$ cat config.mk
export PLATFORM = asap7
export DESIGN_NAME = tc_serial_decode_flat
export DESIGN_NICKNAME = d
export VERILOG_FILES = /design/src/rtl/tc_serial_decode_if.sv /design/src/rtl/tc_serial_decode.sv /design/src/flat_wrapper.sv
export SDC_FILE = /design/constraint.sdc
export NUM_CORES = 1
export LEC_CHECK = 0
export BUFFER_PORTS_ARGS = -buffer_cell BUFx3_ASAP7_75t_R
export CORE_ASPECT_RATIO = 2
export CORE_UTILIZATION = 59
export CORNER = TC
export DETAILED_ROUTE_END_ITERATION = 6
export GPL_TIMING_DRIVEN = 0
export PLACE_DENSITY = 0.87
export SKIP_LAST_GASP = 1
export SLEW_MARGIN = 20
export SYNTH_ARGS = -nofsm -noshare
export SYNTH_HDL_FRONTEND = slang
export SYNTH_SLANG_ARGS = --single-unit
export TNS_END_PERCENT = 50
$ cat constraint.sdc
# times in ps, capacitances in fF
create_clock -name clk -period 450 [get_ports clk]
set_input_delay 45 -clock clk [delete_from_list [all_inputs] [get_ports clk]]
set_output_delay 45 -clock clk [all_outputs]
set_load 1 [all_outputs]
$ cat src/rtl/tc_serial_decode_if.sv
// tc_serial_decode_if -- request/result bundle for tc_serial_decode.
//   start   : request to convert (sampled only when the block is idle)
//   a       : two's-complement operand, captured on an accepted start
//   busy    : conversion in progress
//   done    : one-cycle result-valid pulse
//   sign    : sign of the captured operand
//   mag     : unsigned magnitude of the captured operand
//   min_neg : operand was the most negative value
//   err     : operand contained X/Z (only when TC_XCHECK_EN is defined)
// Modports: master drives start/a, slave (the decoder) drives the results.
interface tc_serial_decode_if #(
    parameter int WIDTH = 8
) ();
    logic             start;
    logic [WIDTH-1:0] a;
    logic             busy;
    logic             done;
    logic             sign;
    logic [WIDTH-1:0] mag;
    logic             min_neg;
    logic             err;

    modport master (
        output start, a,
        input  busy, done, sign, mag, min_neg, err
    );

    modport slave (
        input  start, a,
        output busy, done, sign, mag, min_neg, err
    );
endinterface

$ cat src/rtl/tc_serial_decode.sv
// tc_serial_decode -- bit-serial two's-complement to sign/magnitude decoder.
//
// A captured operand is walked LSB first, one bit per cycle. For negative
// operands the magnitude is formed with the serial "copy up to and including
// the first 1, then invert" rule. Results are registered when the DONE state
// is left, so done/mag/sign/min_neg/err appear together in the first idle
// cycle after DONE and then hold until the next done.
//
// Ports:
//   clk   : clock, rising edge
//   rst_n : asynchronous active-low reset
//   bus   : tc_serial_decode_if.slave (start/a in; busy/done/sign/mag/
//           min_neg/err out)
//
// Optional feature: define TC_XCHECK_EN to flag operands containing X/Z
// (simulation-only); otherwise err is tied low.
module tc_serial_decode #(
    parameter int WIDTH = 8
) (
    input  logic              clk,
    input  logic              rst_n,
    tc_serial_decode_if.slave bus
);
    localparam int CW = $clog2(WIDTH + 1);

    typedef enum logic [1:0] {IDLE, SHIFT, DONE} state_t;

    state_t           state, state_nxt;
    logic [CW-1:0]    cnt;
    logic [WIDTH-1:0] sr;
    logic [WIDTH-1:0] res;
    logic             sign_q;
    logic             seen;
    logic             obit;
    logic             accept;

    logic             done_q;
    logic             sign_o;
    logic [WIDTH-1:0] mag_q;
    logic             min_neg_q;
    logic             err_q;
    logic             xflag;

    // A start coinciding with the done pulse is dropped: done is only
    // visible in an IDLE cycle, so it has to gate acceptance explicitly.
    assign accept = (state == IDLE) && bus.start && !done_q;

    // Serial negation: invert every bit above the first 1 of a negative value.
    assign obit = sr[0] ^ (sign_q & seen);

    always_ff @(posedge clk or negedge rst_n) begin
        if (!rst_n) state <= IDLE;
        else        state <= state_nxt;
    end

    always_comb begin
        state_nxt = state;
        case (state)
            IDLE:    if (accept) state_nxt = SHIFT;
            SHIFT:   if (cnt == CW'(WIDTH - 1)) state_nxt = DONE;
            DONE:    state_nxt = IDLE;
            default: state_nxt = IDLE;
        endcase
    end

    always_ff @(posedge clk or negedge rst_n) begin
        if (!rst_n) begin
            cnt       <= '0;
            sr        <= '0;
            res       <= '0;
            sign_q    <= 1'b0;
            seen      <= 1'b0;
            xflag     <= 1'b0;
            done_q    <= 1'b0;
            sign_o    <= 1'b0;
            mag_q     <= '0;
            min_neg_q <= 1'b0;
            err_q     <= 1'b0;
        end else begin
            done_q <= (state == DONE);
            case (state)
                IDLE: begin
                    if (accept) begin
                        sr     <= bus.a;
                        sign_q <= bus.a[WIDTH-1];
                        cnt    <= '0;
                        seen   <= 1'b0;
`ifdef TC_XCHECK_EN
                        xflag  <= $isunknown(bus.a);
`else
                        xflag  <= 1'b0;
`endif
                    end
                end
                SHIFT: begin
                    // Output bits enter at the MSB; after WIDTH shifts the
                    // first processed bit sits at res[0].
                    res  <= {obit, res[WIDTH-1:1]};
                    sr   <= sr >> 1;
                    seen <= seen | sr[0];
                    cnt  <= cnt + CW'(1);
                end
                DONE: begin
                    if (xflag) begin
                        mag_q     <= '0;
                        sign_o    <= 1'b0;
                        min_neg_q <= 1'b0;
                        err_q     <= 1'b1;
                    end else begin
                        mag_q     <= res;
                        sign_o    <= sign_q;
                        min_neg_q <= sign_q && (res == {1'b1, {(WIDTH-1){1'b0}}});
                        err_q     <= 1'b0;
                    end
                end
                default: ;
            endcase
        end
    end

    assign bus.busy    = (state != IDLE);
    assign bus.done    = done_q;
    assign bus.sign    = sign_o;
    assign bus.mag     = mag_q;
    assign bus.min_neg = min_neg_q;
`ifdef TC_XCHECK_EN
    assign bus.err     = err_q;
`else
    assign bus.err     = 1'b0;
`endif

endmodule

$ cat src/flat_wrapper.sv
// flat-port wrapper written by rule: the top's interface ports become plain ports
module tc_serial_decode_flat 
#(
    parameter int WIDTH = 8
)
  (clk, rst_n, bus_start, bus_a, bus_busy, bus_done, bus_sign, bus_mag, bus_min_neg, bus_err);
  tc_serial_decode_if #(.WIDTH(WIDTH)) bus_i ();
  input  logic clk;
  input  logic rst_n;
  input wire logic [$bits(bus_i.start)-1:0] bus_start;
  input wire logic [$bits(bus_i.a)-1:0] bus_a;
  output wire logic [$bits(bus_i.busy)-1:0] bus_busy;
  output wire logic [$bits(bus_i.done)-1:0] bus_done;
  output wire logic [$bits(bus_i.sign)-1:0] bus_sign;
  output wire logic [$bits(bus_i.mag)-1:0] bus_mag;
  output wire logic [$bits(bus_i.min_neg)-1:0] bus_min_neg;
  output wire logic [$bits(bus_i.err)-1:0] bus_err;
  assign bus_i.start = bus_start;
  assign bus_i.a = bus_a;
  assign bus_busy = bus_i.busy;
  assign bus_done = bus_i.done;
  assign bus_sign = bus_i.sign;
  assign bus_mag = bus_i.mag;
  assign bus_min_neg = bus_i.min_neg;
  assign bus_err = bus_i.err;
  tc_serial_decode #(.WIDTH(WIDTH)) u_core (.clk(clk), .rst_n(rst_n), .bus(bus_i));
endmodule
==> results of run 1 <==
## layout make-up
| class | count | area [µm²] |
|---|---|---|
| tie cells | 36 | 1.57 |
| plain buffers | 8 | 0.700 |
| inverters | 26 | 1.21 |
| fillers | 204 | 9.43 |
| clock buffers | 7 | 0.744 |
| multi-input cells | 90 | 9.08 |
| repair buffers | 23 | 2.00 |
| flip-flops and latches | 35 | 13.3 |
| well taps | 66 | 1.92 |
## path summary, 6_finish.rpt
path / from / depth (start not counted) / to / slack, ps
setup / recovery: u_core.state[0]$_DFFE_PN0P_ / 3 / bus_busy / 189
hold / removal: bus_a[7] / 2 / u_core.sr[7]$_DFFE_PN0P_ / 8
setup reg to reg: u_core.state[1]$_DFFE_PN0P_ / 5 / u_core.sr[6]$_DFFE_PN0P_ / 209
hold reg to reg: u_core.sr[4]$_DFFE_PN0P_ / 1 / u_core.sr[4]$_DFFE_PN0P_ / 56
max in group asynchronous: rst_n / 2 / u_core.cnt[0]$_DFFE_PN0P_ / 402
min in group asynchronous: rst_n / 2 / u_core.bus.mag[6]$_DFFE_PN0P_ / 17
## power groups by stage
stage | Combinational (W) | Clock, W | Sequential [W]
2_1_floorplan | 0.000156 | 0 | 0.000175
6_report | 0.000190 | 0.0000568 | 0.000178
5_1_grt | 0.000199 | 0.0000604 | 0.000180
3_5_place_dp | 0.000188 | 0 | 0.000181
3_3_place_gp | 0.000184 | 0 | 0.000179
4_1_cts | 0.000190 | 0.0000573 | 0.000178
## layer usage
| layer | track usage (%) | share of wire (%) | vias up | wire length, µm |
|---|---|---|---|---|
| M1 | - | - | 623 | - |
| M6 | 0 | 0 | 0 | 0 |
| M7 | 0 | 0 | - | 0 |
| M3 | 18.9 | 61 | 95 | 256 |
| M4 | 2.23 | 8.0 | 16 | 34 |
| M5 | 2.68 | 2.8 | 0 | 12 |
| M2 | 13.5 | 28 | 862 | 119 |
## cells by family after synthesis
| logic type | synth area share (%) |
|---|---|
| AO/OA/AOI/OAI | 21.0 |
| buffers and inverters | 7.84 |
| flip-flops | 54.5 |
| other | 0.359 |
| AND/OR/NAND/NOR | 16.3 |
## synthesized netlist by cell type, types with 2 or more instances
library cell  instances
AND2x2                2
AND3x1                9
AND5x1                2
AO21x1                6
AOI21x1              14
BUFx2                 4
BUFx3                 3
DFFASRHQNx1          35
INVx1                24
NAND2x1              14
NOR2x1                4
OA211x2               7
OA21x2               13
OAI22x1               2
OR3x1                11
## layout by cell type, fill, tap and decap left out
master,instances
DFFASRHQNx1,35
TIEHIx1,35
BUFx3,25
INVx1,24
NAND2x1,14
AOI21x1,14
OA21x2,13
OR3x1,11
BUFx2,10
AND3x1,9
OA211x2,7
AO21x1,6
NOR2x1,4
OAI22x1,2
AND2x2,2
AND5x1,2
INVx4,1
INVx3,1
BUFx6f,1
NOR2x2,1
OAI21x1,1
AO21x2,1
AO221x2,1
AO22x1,1
AND4x1,1
TIELOx1,1
BUFx10,1
BUFx8,1
## flip-flops by register name (all words and copies together) (netlist names)
signal / count
u_core.sign_q: 1
u_core.bus.sign: 1
u_core.res: 8
u_core.bus.mag: 8
u_core.bus.done: 1
u_core.bus.min_neg: 1
u_core.seen: 1
u_core.sr: 8
u_core.state: 2
u_core.cnt: 4
## what timing repair did
item	4_1_cts	5_1_grt
gates resized for setup	0	0
endpoints found under the setup margin	0	0
hold buffers	0	1
hold endpoints to repair	0	1
## per-stage QoR
| step | area (µm²) | hold WS (ps) |
|---|---|---|
| after global routing | 30.5 | 4.06 |
| after CTS | 30.4 | 2.56 |
| after global placement | 29.7 | 56.9 |
| after detailed placement | 29.7 | 58.4 |
| after floorplan | 25.8 | 23.8 |
| final | 30.5 | 7.56 |
## worst register-to-register path, stage by stage (launching register included)
cell and delay [ps]:
DFFASRHQNx1 91, INVx4 19, BUFx6f 24, AOI21x1 25, OA211x2 49, AOI21x1 13
==> impl_metrics.json, run 1 <==
{
  "io_buffers": 22,
  "maxSlewViolCount": 0,
  "drive_above_1_share_pct": 28.9,
  "final_cells": 291,
  "synth_top_cell_by_area": "DFFASRHQNx1",
  "cts_max_path_buffers": 2,
  "syn_area_um2": 24.3,
  "async_flop_share_pct": 100,
  "switching_share_pct": 36.8,
  "pre_cts_ws_ps": 212,
  "pwr-share-seq_pct": 41.9,
  "path_cells": "BUFx3, NAND2x1, BUFx3",
  "slew_headroom_pct": 66.9,
  "ant_nets": 0,
  "dieWidth_um": 6.54,
  "cp.arrival_ps": 216,
  "crit_top_cell": "BUFx3",
  "setup_viol": 0,
  "start_util_pct": 61.0,
  "wl_per_cell_um": 1.45,
  "fp.dieArea_um2": 72.5,
  "power_w": 0.000424,
  "synthTopCellsByArea": "DFFASRHQNx1 (54%), AOI21x1 (6.7%), OA21x2 (5.4%), NAND2x1 (5.0%), INVx1 (4.3%)",
  "status": "completed",
  "critical_path_class": "flip-flop to primary output",
  "vias": 1596,
  "grt_pass1_wl_um": 725,
  "avgSynthCellArea_um2": 0.151,
  "ctsHtreeMaxLevel": 2,
  "cp.required_ps": 405,
  "coreArea_um2": 39.9,
  "hpwl_um": 330,
  "drc_errors": 0,
  "slowest_delay_ps": 80,
  "tightest_slew_ps": 106,
  "drtIter0Drc": 53,
  "synth_seq_cells": 35,
  "clk_pin_slew_ps": 31,
  "cts_tree": "built",
  "drt_pass1_iterations": 3,
  "ir_drop_mv": 4.94,
  "min_period_ps": 261,
  "max_cap_viol_count": 0,
  "cp_num_buf_inv": 2,
  "syn2layout_area_growth_pct": 25.3,
  "synth-warning-count": 1,
  "diodes": 0,
  "grt_setup_unrepaired": "no",
  "fin_crit_sh_pct": 58.0,
  "grt_usage_pct": 7.82,
  "synth_cell_type_count": 26,
  "fmax_mhz": 3830,
  "dp_cells": 283,
  "finalSetupTns_ps": 0,
  "combinationalPowerShare_pct": 44.7,
  "clkPwrFrac_pct": 13.4,
  "critPathTopFamily": "flip-flops",
  "grt_max_degree": 36,
  "grt_pass1_vias": 1620,
  "clock_skew_ps": 4.34,
  "nets": 236,
  "globalplace.congestion": 0.499,
  "cts_setup_buffers": 0,
  "cts.sinks": 35,
  "end_kind": "primary output",
  "postSynthCellCount": 161,
  "wl_um": 423,
  "overflow": 0,
  "die_h_um": 11.1,
  "cp-start-kind": "flip-flop",
  "synth_top_flop_cell": "DFFASRHQNx1",
  "critPathSlowestCell": "DFFASRHQNx1",
  "viasPerCell": 5.48,
  "crit_path_max_fanout": 10,
  "io_pins": 24,
  "min_path_type": "input port to flip-flop",
  "p_switching_w": 0.000156,
  "cts_made_buffers": 5,
  "rows": 33,
  "setup_ws_ps": 189,
  "seq_area_frac_synth_pct": 54.5,
  "p_leak_nw": 20.0,
  "yosysTopAreaCellShare_pct": 54.5,
  "final-hold-violation-count": 0,
  "cts_root_buf": "BUFx2",
  "clkLatencyLatePin_ps": 50,
  "p_int_w": 0.000268,
  "finish.utilization_pct": 76.4,
  "powerDensity_nw_per_um2": 13900
}
Power figures use the tool's default switching activity.
==> run 2, diff against run 1 <==
--- a/config.mk
+++ b/config.mk
@@ -7,11 +7,11 @@
 export LEC_CHECK = 0
 export BUFFER_PORTS_ARGS = -buffer_cell BUFx3_ASAP7_75t_R
 export CORE_ASPECT_RATIO = 2
-export CORE_UTILIZATION = 59
+export CORE_UTILIZATION = 52
 export CORNER = TC
 export DETAILED_ROUTE_END_ITERATION = 6
 export GPL_TIMING_DRIVEN = 0
-export PLACE_DENSITY = 0.87
+export PLACE_DENSITY = 0.82
 export SKIP_LAST_GASP = 1
 export SLEW_MARGIN = 20
 export SYNTH_ARGS = -nofsm -noshare
==> constraint.sdc (replaced) <==
# times in ps, capacitances in fF
create_clock -name clk -period 214 [get_ports clk]
set_input_delay 21.4 -clock clk [delete_from_list [all_inputs] [get_ports clk]]
set_output_delay 21.4 -clock clk [all_outputs]
set_load 1 [all_outputs]
==> impl_metrics.json, run 2 (same netlist as run 1, synthesis figures left out) <==
{
  "crit_path_max_fanout": 11,
  "wl_m4_um": 35,
  "drc_errors": 0,
  "r2r_start": "u_core.state[1]$_DFFE_PN0P_",
  "violations": "setup timing",
  "coreArea_um2": 45.4,
  "setup_ws_ps": -4.54,
  "cp.required_ps": 248,
  "setup_viol": 9,
  "wl_per_cell_um": 1.41,
  "final_common_cell": "BUFx3",
  "cts.sinks": 35,
  "cp.arrival_ps": 253,
  "die_h_um": 11.7,
  "slew_headroom_pct": 51.4,
  "pwr-share-seq_pct": 38.7,
  "cts_root_buf": "BUFx2",
  "max_cap_viol_count": 0,
  "viasPerCell": 5.43,
  "diodes": 0,
  "reg2reg_setup_slack_ps": -5,
  "rows": 35,
  "r2r-end": "u_core.sr[5]$_DFFE_PN0P_",
  "ant_nets": 0,
  "wl_m2_um": 132,
  "fin_crit_sh_pct": 102,
  "drt_pass1_iterations": 2,
  "end_kind": "flip-flop",
  "grt_usage_pct": 7.10,
  "switching_share_pct": 36.5,
  "io_pins": 24,
  "layout_common_cells": "BUFx3 (37), DFFASRHQNx1 (35), TIEHIx1 (35), INVx1 (23), BUFx2 (16)",
  "cts_made_buffers": 5,
  "vias": 1738,
  "wl_m3_um": 267,
  "min_period_ps": 219,
  "wl_um": 450,
  "overflow": 0,
  "p_int_w": 0.000603,
  "powerDensity_nw_per_um2": 28500,
  "dieWidth_um": 6.84,
  "syn2layout_area_growth_pct": 36.9,
  "crit_start": "u_core.state[1]$_DFFE_PN0P_",
  "rr_worst_depth": 6,
  "start_util_pct": 53.6,
  "clock_skew_ps": 5.44,
  "clk_pin_slew_ps": 32,
  "pre_cts_ws_ps": -24.0,
  "critPathCapture": "u_core.sr[5]$_DFFE_PN0P_",
  "ir_drop_mv": 10.1,
  "final-hold-violation-count": 0,
  "fp.dieArea_um2": 79.8,
  "clkPwrFrac_pct": 13.2,
  "tightest_slew_ps": 155,
  "grt_setup_unrepaired": "yes",
  "globalplace.congestion": 0.490,
  "cts_tree": "built",
  "fillers": 232,
  "combinationalPowerShare_pct": 48.1,
  "grt_pass1_vias": 1656,
  "nets": 260,
  "status": "finished with violations",
  "drive_above_1_share_pct": 37.2,
  "top_layer_used": "M5",
  "power_w": 0.000951,
  "min_path_type": "input port to flip-flop",
  "clkLatencyLatePin_ps": 53,
  "ctsHtreeMaxLevel": 2,
  "p_leak_nw": 24.5,
  "cts_max_path_buffers": 2,
  "grt_max_degree": 36,
  "io_buffers": 22,
  "drtIter0Drc": 16,
  "maxSlewViolCount": 0,
  "critical_path_class": "flip-flop to flip-flop",
  "grt_pass1_wl_um": 714,
  "p_switching_w": 0.000347,
  "hpwl_um": 310,
  "cp-start-kind": "flip-flop",
  "fmax_mhz": 4580
}
## run 2: changes by cell type in the layout (fill, tap and decap cells not counted)
cell / before / now
AOI21x1: 14 / 15
INVx2: 0 / 2
NAND2x1: 14 / 12
BUFx2: 10 / 16
BUFx3: 25 / 37
AND5x1: 2 / 1
BUFx12f: 0 / 1
NAND2x2: 0 / 2
BUFx4f: 0 / 1
INVx1: 24 / 23
INVx3: 1 / 2
AND5x2: 0 / 1
BUFx6f: 1 / 3
## run 2: cell type report
cell class              count  area (µm²)  share of cell area (%)
flip-flops and latches     35        13.3                    39.8
multi-input cells          91        9.49                    28.5
repair buffers             45        3.95                    11.9
well taps                  70        2.04                    6.12
tie cells                  36        1.57                    4.72
inverters                  26        1.22                    3.67
plain buffers               8       0.904                    2.71
clock buffers               7       0.744                    2.23
clock inverters             1      0.0729                   0.219
repair inverters            1      0.0583                   0.175
## run 2: critical path: stages, from the launching register on
cell	delay (ps)
DFFASRHQNx1	65
BUFx6f	23
INVx4	10
BUFx12f	20
OR3x1	28
OA211x2	39
AOI21x1	14
## run 2: worst min-delay path by stage
stage / cells after the start / start / end
2_1_floorplan: 0 / rst_n / u_core.bus.done$_DFF_PN0_
3_3_place_gp: 1 / rst_n / u_core.bus.sign$_DFFE_PN0P_
3_5_place_dp: 1 / rst_n / u_core.sign_q$_DFFE_PN0P_
4_1_cts: 3 / bus_a[7] / u_core.sign_q$_DFFE_PN0P_
5_1_grt: 4 / bus_a[6] / u_core.sr[6]$_DFFE_PN0P_
6_report: 4 / bus_a[3] / u_core.sr[3]$_DFFE_PN0P_
## run 2: layer usage
metal | vias to the layer above | track usage [%]
M6 | 0 | 0
M5 | 0 | 2.73
M3 | 83 | 15.9
M7 | - | 0
M4 | 15 | 2.52
M2 | 966 | 13.0
M1 | 674 | -
## run 2: timing repair
| action | CTS | global route |
|---|---|---|
| setup endpoints to repair | 22 | 22 |
| cloned | 1 | 2 |
| setup buffers | 10 | 6 |
| hold endpoints to repair | 38 | 1 |
| hold buffers | 5 | 1 |
| pin swaps | 1 | 5 |
| resized for setup | 2 | 9 |
## run 2: through the flow
| stage | std cells | hold WS (ps) | setup TNS (ps) | utilization, % | area (µm²) |
|---|---|---|---|---|---|
| global placement | 287 | 39.5 | -244 | 65.6 | 29.8 |
| floorplan | 195 | 0.237 | -33.5 | - | 25.8 |
| detailed placement | 287 | 38.4 | -261 | 65.6 | 29.8 |
| CTS | 311 | 0.476 | -37.7 | 70.7 | 32.1 |
| finish | 320 | 1.64 | -24.0 | 73.4 | 33.3 |
| global route | 320 | -0.962 | -77.8 | 73.4 | 33.3 |
## run 2: power groups by stage
stage | Combinational [W] | Clock, W | Sequential (W)
after floorplan | 0.000328 | 0 | 0.000368
after global routing | 0.000478 | 0.000131 | 0.000373
after detailed placement | 0.000395 | 0 | 0.000379
final | 0.000457 | 0.000125 | 0.000368
after CTS | 0.000434 | 0.000125 | 0.000366
after global placement | 0.000390 | 0 | 0.000377
==> run 3, diff against run 2 <==
--- a/config.mk
+++ b/config.mk
@@ -5,6 +5,7 @@
 export SDC_FILE = /design/constraint.sdc
 export NUM_CORES = 1
 export LEC_CHECK = 0
+export ABC_AREA = 1
 export BUFFER_PORTS_ARGS = -buffer_cell BUFx3_ASAP7_75t_R
 export CORE_ASPECT_RATIO = 2
 export CORE_UTILIZATION = 52
==> impl_metrics.json, run 3 <==
{
  "syn_area_um2": 27.0,
  "finish.utilization_pct": 70.6,
  "synth_commonest_cells": "DFFASRHQNx1 (35), INVx1 (24), NOR2x1 (23)",
  "wl_um": 468,
  "wl_m4_um": 28,
  "hpwl_um": 335,
  "pre_cts_ws_ps": -15.7,
  "clkLatencyLatePin_ps": 51,
  "wl_m2_um": 141,
  "end_kind": "primary output",
  "cp.arrival_ps": 194,
  "powerDensity_nw_per_um2": 26900,
  "critical_path_class": "flip-flop to primary output",
  "yosysMostFrequentCell": "DFFASRHQNx1",
  "slowest_delay_ps": 74,
  "whs_endpoint": "u_core.sr[7]$_DFFE_PN0P_",
  "clk_pin_slew_ps": 30,
  "overflow": 0,
  "min-delay-start": "bus_a[7]",
  "globalplace.congestion": 0.511,
  "grt_pass1_vias": 1787,
  "diodes": 0,
  "whs_path_depth": 4,
  "setup_ws_ps": -1.33,
  "slew_headroom_pct": 51.8,
  "max_cap_viol_count": 0,
  "min_period_ps": 215,
  "fp.dieArea_um2": 86.5,
  "grt_max_degree": 36,
  "drc_errors": 0,
  "synth_cell_type_count": 23,
  "io_pins": 24,
  "fin_crit_sh_pct": 101,
  "final_area_um2": 35.4,
  "reg2reg_setup_slack_ps": 0.7,
  "grt_pass1_wl_um": 785,
  "r2r_start": "u_core.state[1]$_DFFE_PN0P_",
  "synthTopCellsByArea": "DFFASRHQNx1 (49%), OAI21x1 (8.2%), NOR2x1 (7.5%), NAND2x1 (5.8%), AO21x1 (5.5%)",
  "drt_pass1_iterations": 2,
  "cts_max_path_buffers": 2,
  "dieWidth_um": 7.09,
  "io_buffers": 22,
  "ir_drop_mv": 10.5,
  "rows": 37,
  "grt_setup_unrepaired": "yes",
  "cts_tree": "built",
  "cts_root_buf": "BUFx2",
  "viasPerCell": 5.26,
  "grt_usage_pct": 7.13,
  "min_path_type": "input port to flip-flop",
  "drtIter0Drc": 37,
  "ant_nets": 0,
  "cts.sinks": 35,
  "synth_top_flop_cell": "DFFASRHQNx1",
  "ctsHtreeMaxLevel": 2,
  "cts_made_buffers": 5,
  "synth-warning-count": 1,
  "wl_per_cell_um": 1.38,
  "cp.required_ps": 193,
  "cp-start-kind": "flip-flop",
  "nets": 276,
  "final-hold-violation-count": 0,
  "postSynthCellCount": 180,
  "path_cells": "BUFx6f, NAND2x2, BUFx3",
  "seq_area_frac_synth_pct": 49.2,
  "rr_worst_depth": 5,
  "coreArea_um2": 50.2,
  "yosysTopAreaCellShare_pct": 49.2,
  "placed_area_um2": 32.6,
  "crit_path_max_fanout": 10,
  "setup_viol": 1,
  "status": "finished with violations",
  "vias": 1788,
  "fmax_mhz": 4640,
  "drive_above_1_share_pct": 30.1,
  "synth_seq_cells": 35,
  "wl_m3_um": 281,
  "clock_skew_ps": 3.95,
  "avgSynthCellArea_um2": 0.150,
  "start_util_pct": 53.8,
  "async_flop_share_pct": 100,
  "syn2layout_area_growth_pct": 31.3,
  "critPathSlowestCell": "DFFASRHQNx1",
  "die_h_um": 12.2,
  "critPathTopFamily": "flip-flops",
  "synth_top_cell_by_area": "DFFASRHQNx1",
  "maxSlewViolCount": 0,
  "tightest_slew_ps": 154,
  "p_leak_nw": 25.0,
  "r2r-end": "u_core.sr[1]$_DFFE_PN0P_",
  "violations": "setup timing",
  "cp_num_buf_inv": 2,
  "layout_common_cells": "DFFASRHQNx1 (35), TIEHIx1 (35), BUFx3 (33), INVx1 (24), NOR2x1 (22)"
}
run 3: cell count changes after synthesis, moves of 4 or more:
cell     before  now
NOR2x1        4   23
OAI21x1       1   19
AO21x1        6   17
AOI21x1      14    4
OR3x1        11    1
AND3x1        9    0
NAND3x1       0    9
OA211x2       7    0
OA21x2       13    8
NAND2x1      14   18
run 3: how the worst max path moves through the flow:
stage	cells past startpoint	slack, ps	start	endpoint
after floorplan	5	3	u_core.state[0]$_DFFE_PN0P_	u_core.sr[1]$_DFFE_PN0P_
after global placement	5	-13	u_core.state[1]$_DFFE_PN0P_	u_core.sr[4]$_DFFE_PN0P_
after detailed placement	5	-16	u_core.state[1]$_DFFE_PN0P_	u_core.sr[4]$_DFFE_PN0P_
after CTS	3	-3	u_core.state[1]$_DFFE_PN0P_	bus_busy
after global routing	3	-8	u_core.state[0]$_DFFE_PN0P_	bus_busy
final	3	-1	u_core.state[0]$_DFFE_PN0P_	bus_busy
run 3: timing repair:
item / in CTS / in global routing
endpoints found under the setup margin: 24 / 14
pin swaps: 5 / 7
hold buffers: 11 / 0
endpoints found under the hold margin: 45 / 0
setup buffers: 9 / 2
gates resized for setup: 4 / 3
run 3: logic make-up after synthesis:
family	count (synthesis)	share of synthesized area, %
XOR/XNOR	2	1.19
AND/OR/NAND/NOR	57	21.8
buffers and inverters	34	8.00
AO/OA/AOI/OAI	50	19.6
other	2	0.324
flip-flops	35	49.2
run 3: power breakdown:
part / switching, W / internal, W / total (W) / leakage (nW)
Combinational: 0.000248 / 0.000222 / 0.000469 / 18.1
Sequential: 0.0000704 / 0.000295 / 0.000365 / 6.03
Clock: 0.0000615 / 0.0000594 / 0.000121 / 0.887
Total: 0.000380 / 0.000576 / 0.000955 / 25.0
run 3: cell type report:
class | instances | area (µm²)
well taps | 74 | 2.16
plain buffers | 7 | 1.01
inverters | 27 | 1.24
multi-input cells | 109 | 11.7
flip-flops and latches | 35 | 13.3
tie cells | 36 | 1.57
repair buffers | 44 | 3.75
fillers | 254 | 14.7
clock buffers | 8 | 0.787
run 3: through the flow:
stage | power, W | instances | hold WS (ps) | setup TNS (ps)
final | 0.000955 | 340 | 5.40 | -1.33
after global routing | 0.000990 | 340 | 3.72 | -44.3
after CTS | 0.000947 | 338 | 6.31 | -2.63
after detailed placement | 0.000801 | 310 | 40.3 | -129
after global placement | 0.000793 | 310 | 39.9 | -100
after floorplan | 0.000716 | 214 | 0.237 | 0
run 3: metal layers:
metal / vias up / share of wire (%) / track usage (%)
M7: - / 0 / 0
M2: 1008 / 30 / 11.6
M1: 698 / - / -
M3: 63 / 60 / 17.1
M4: 19 / 6.0 / 2.27
M5: 0 / 3.4 / 3.20
M6: 0 / 0 / 0
run 3: worst register-to-register path: cells and delay by family (launching register included):
family / cells / stage delay [ps]
AND/OR/NAND/NOR: 3 / 66
buffers and inverters: 2 / 54
flip-flops: 1 / 76
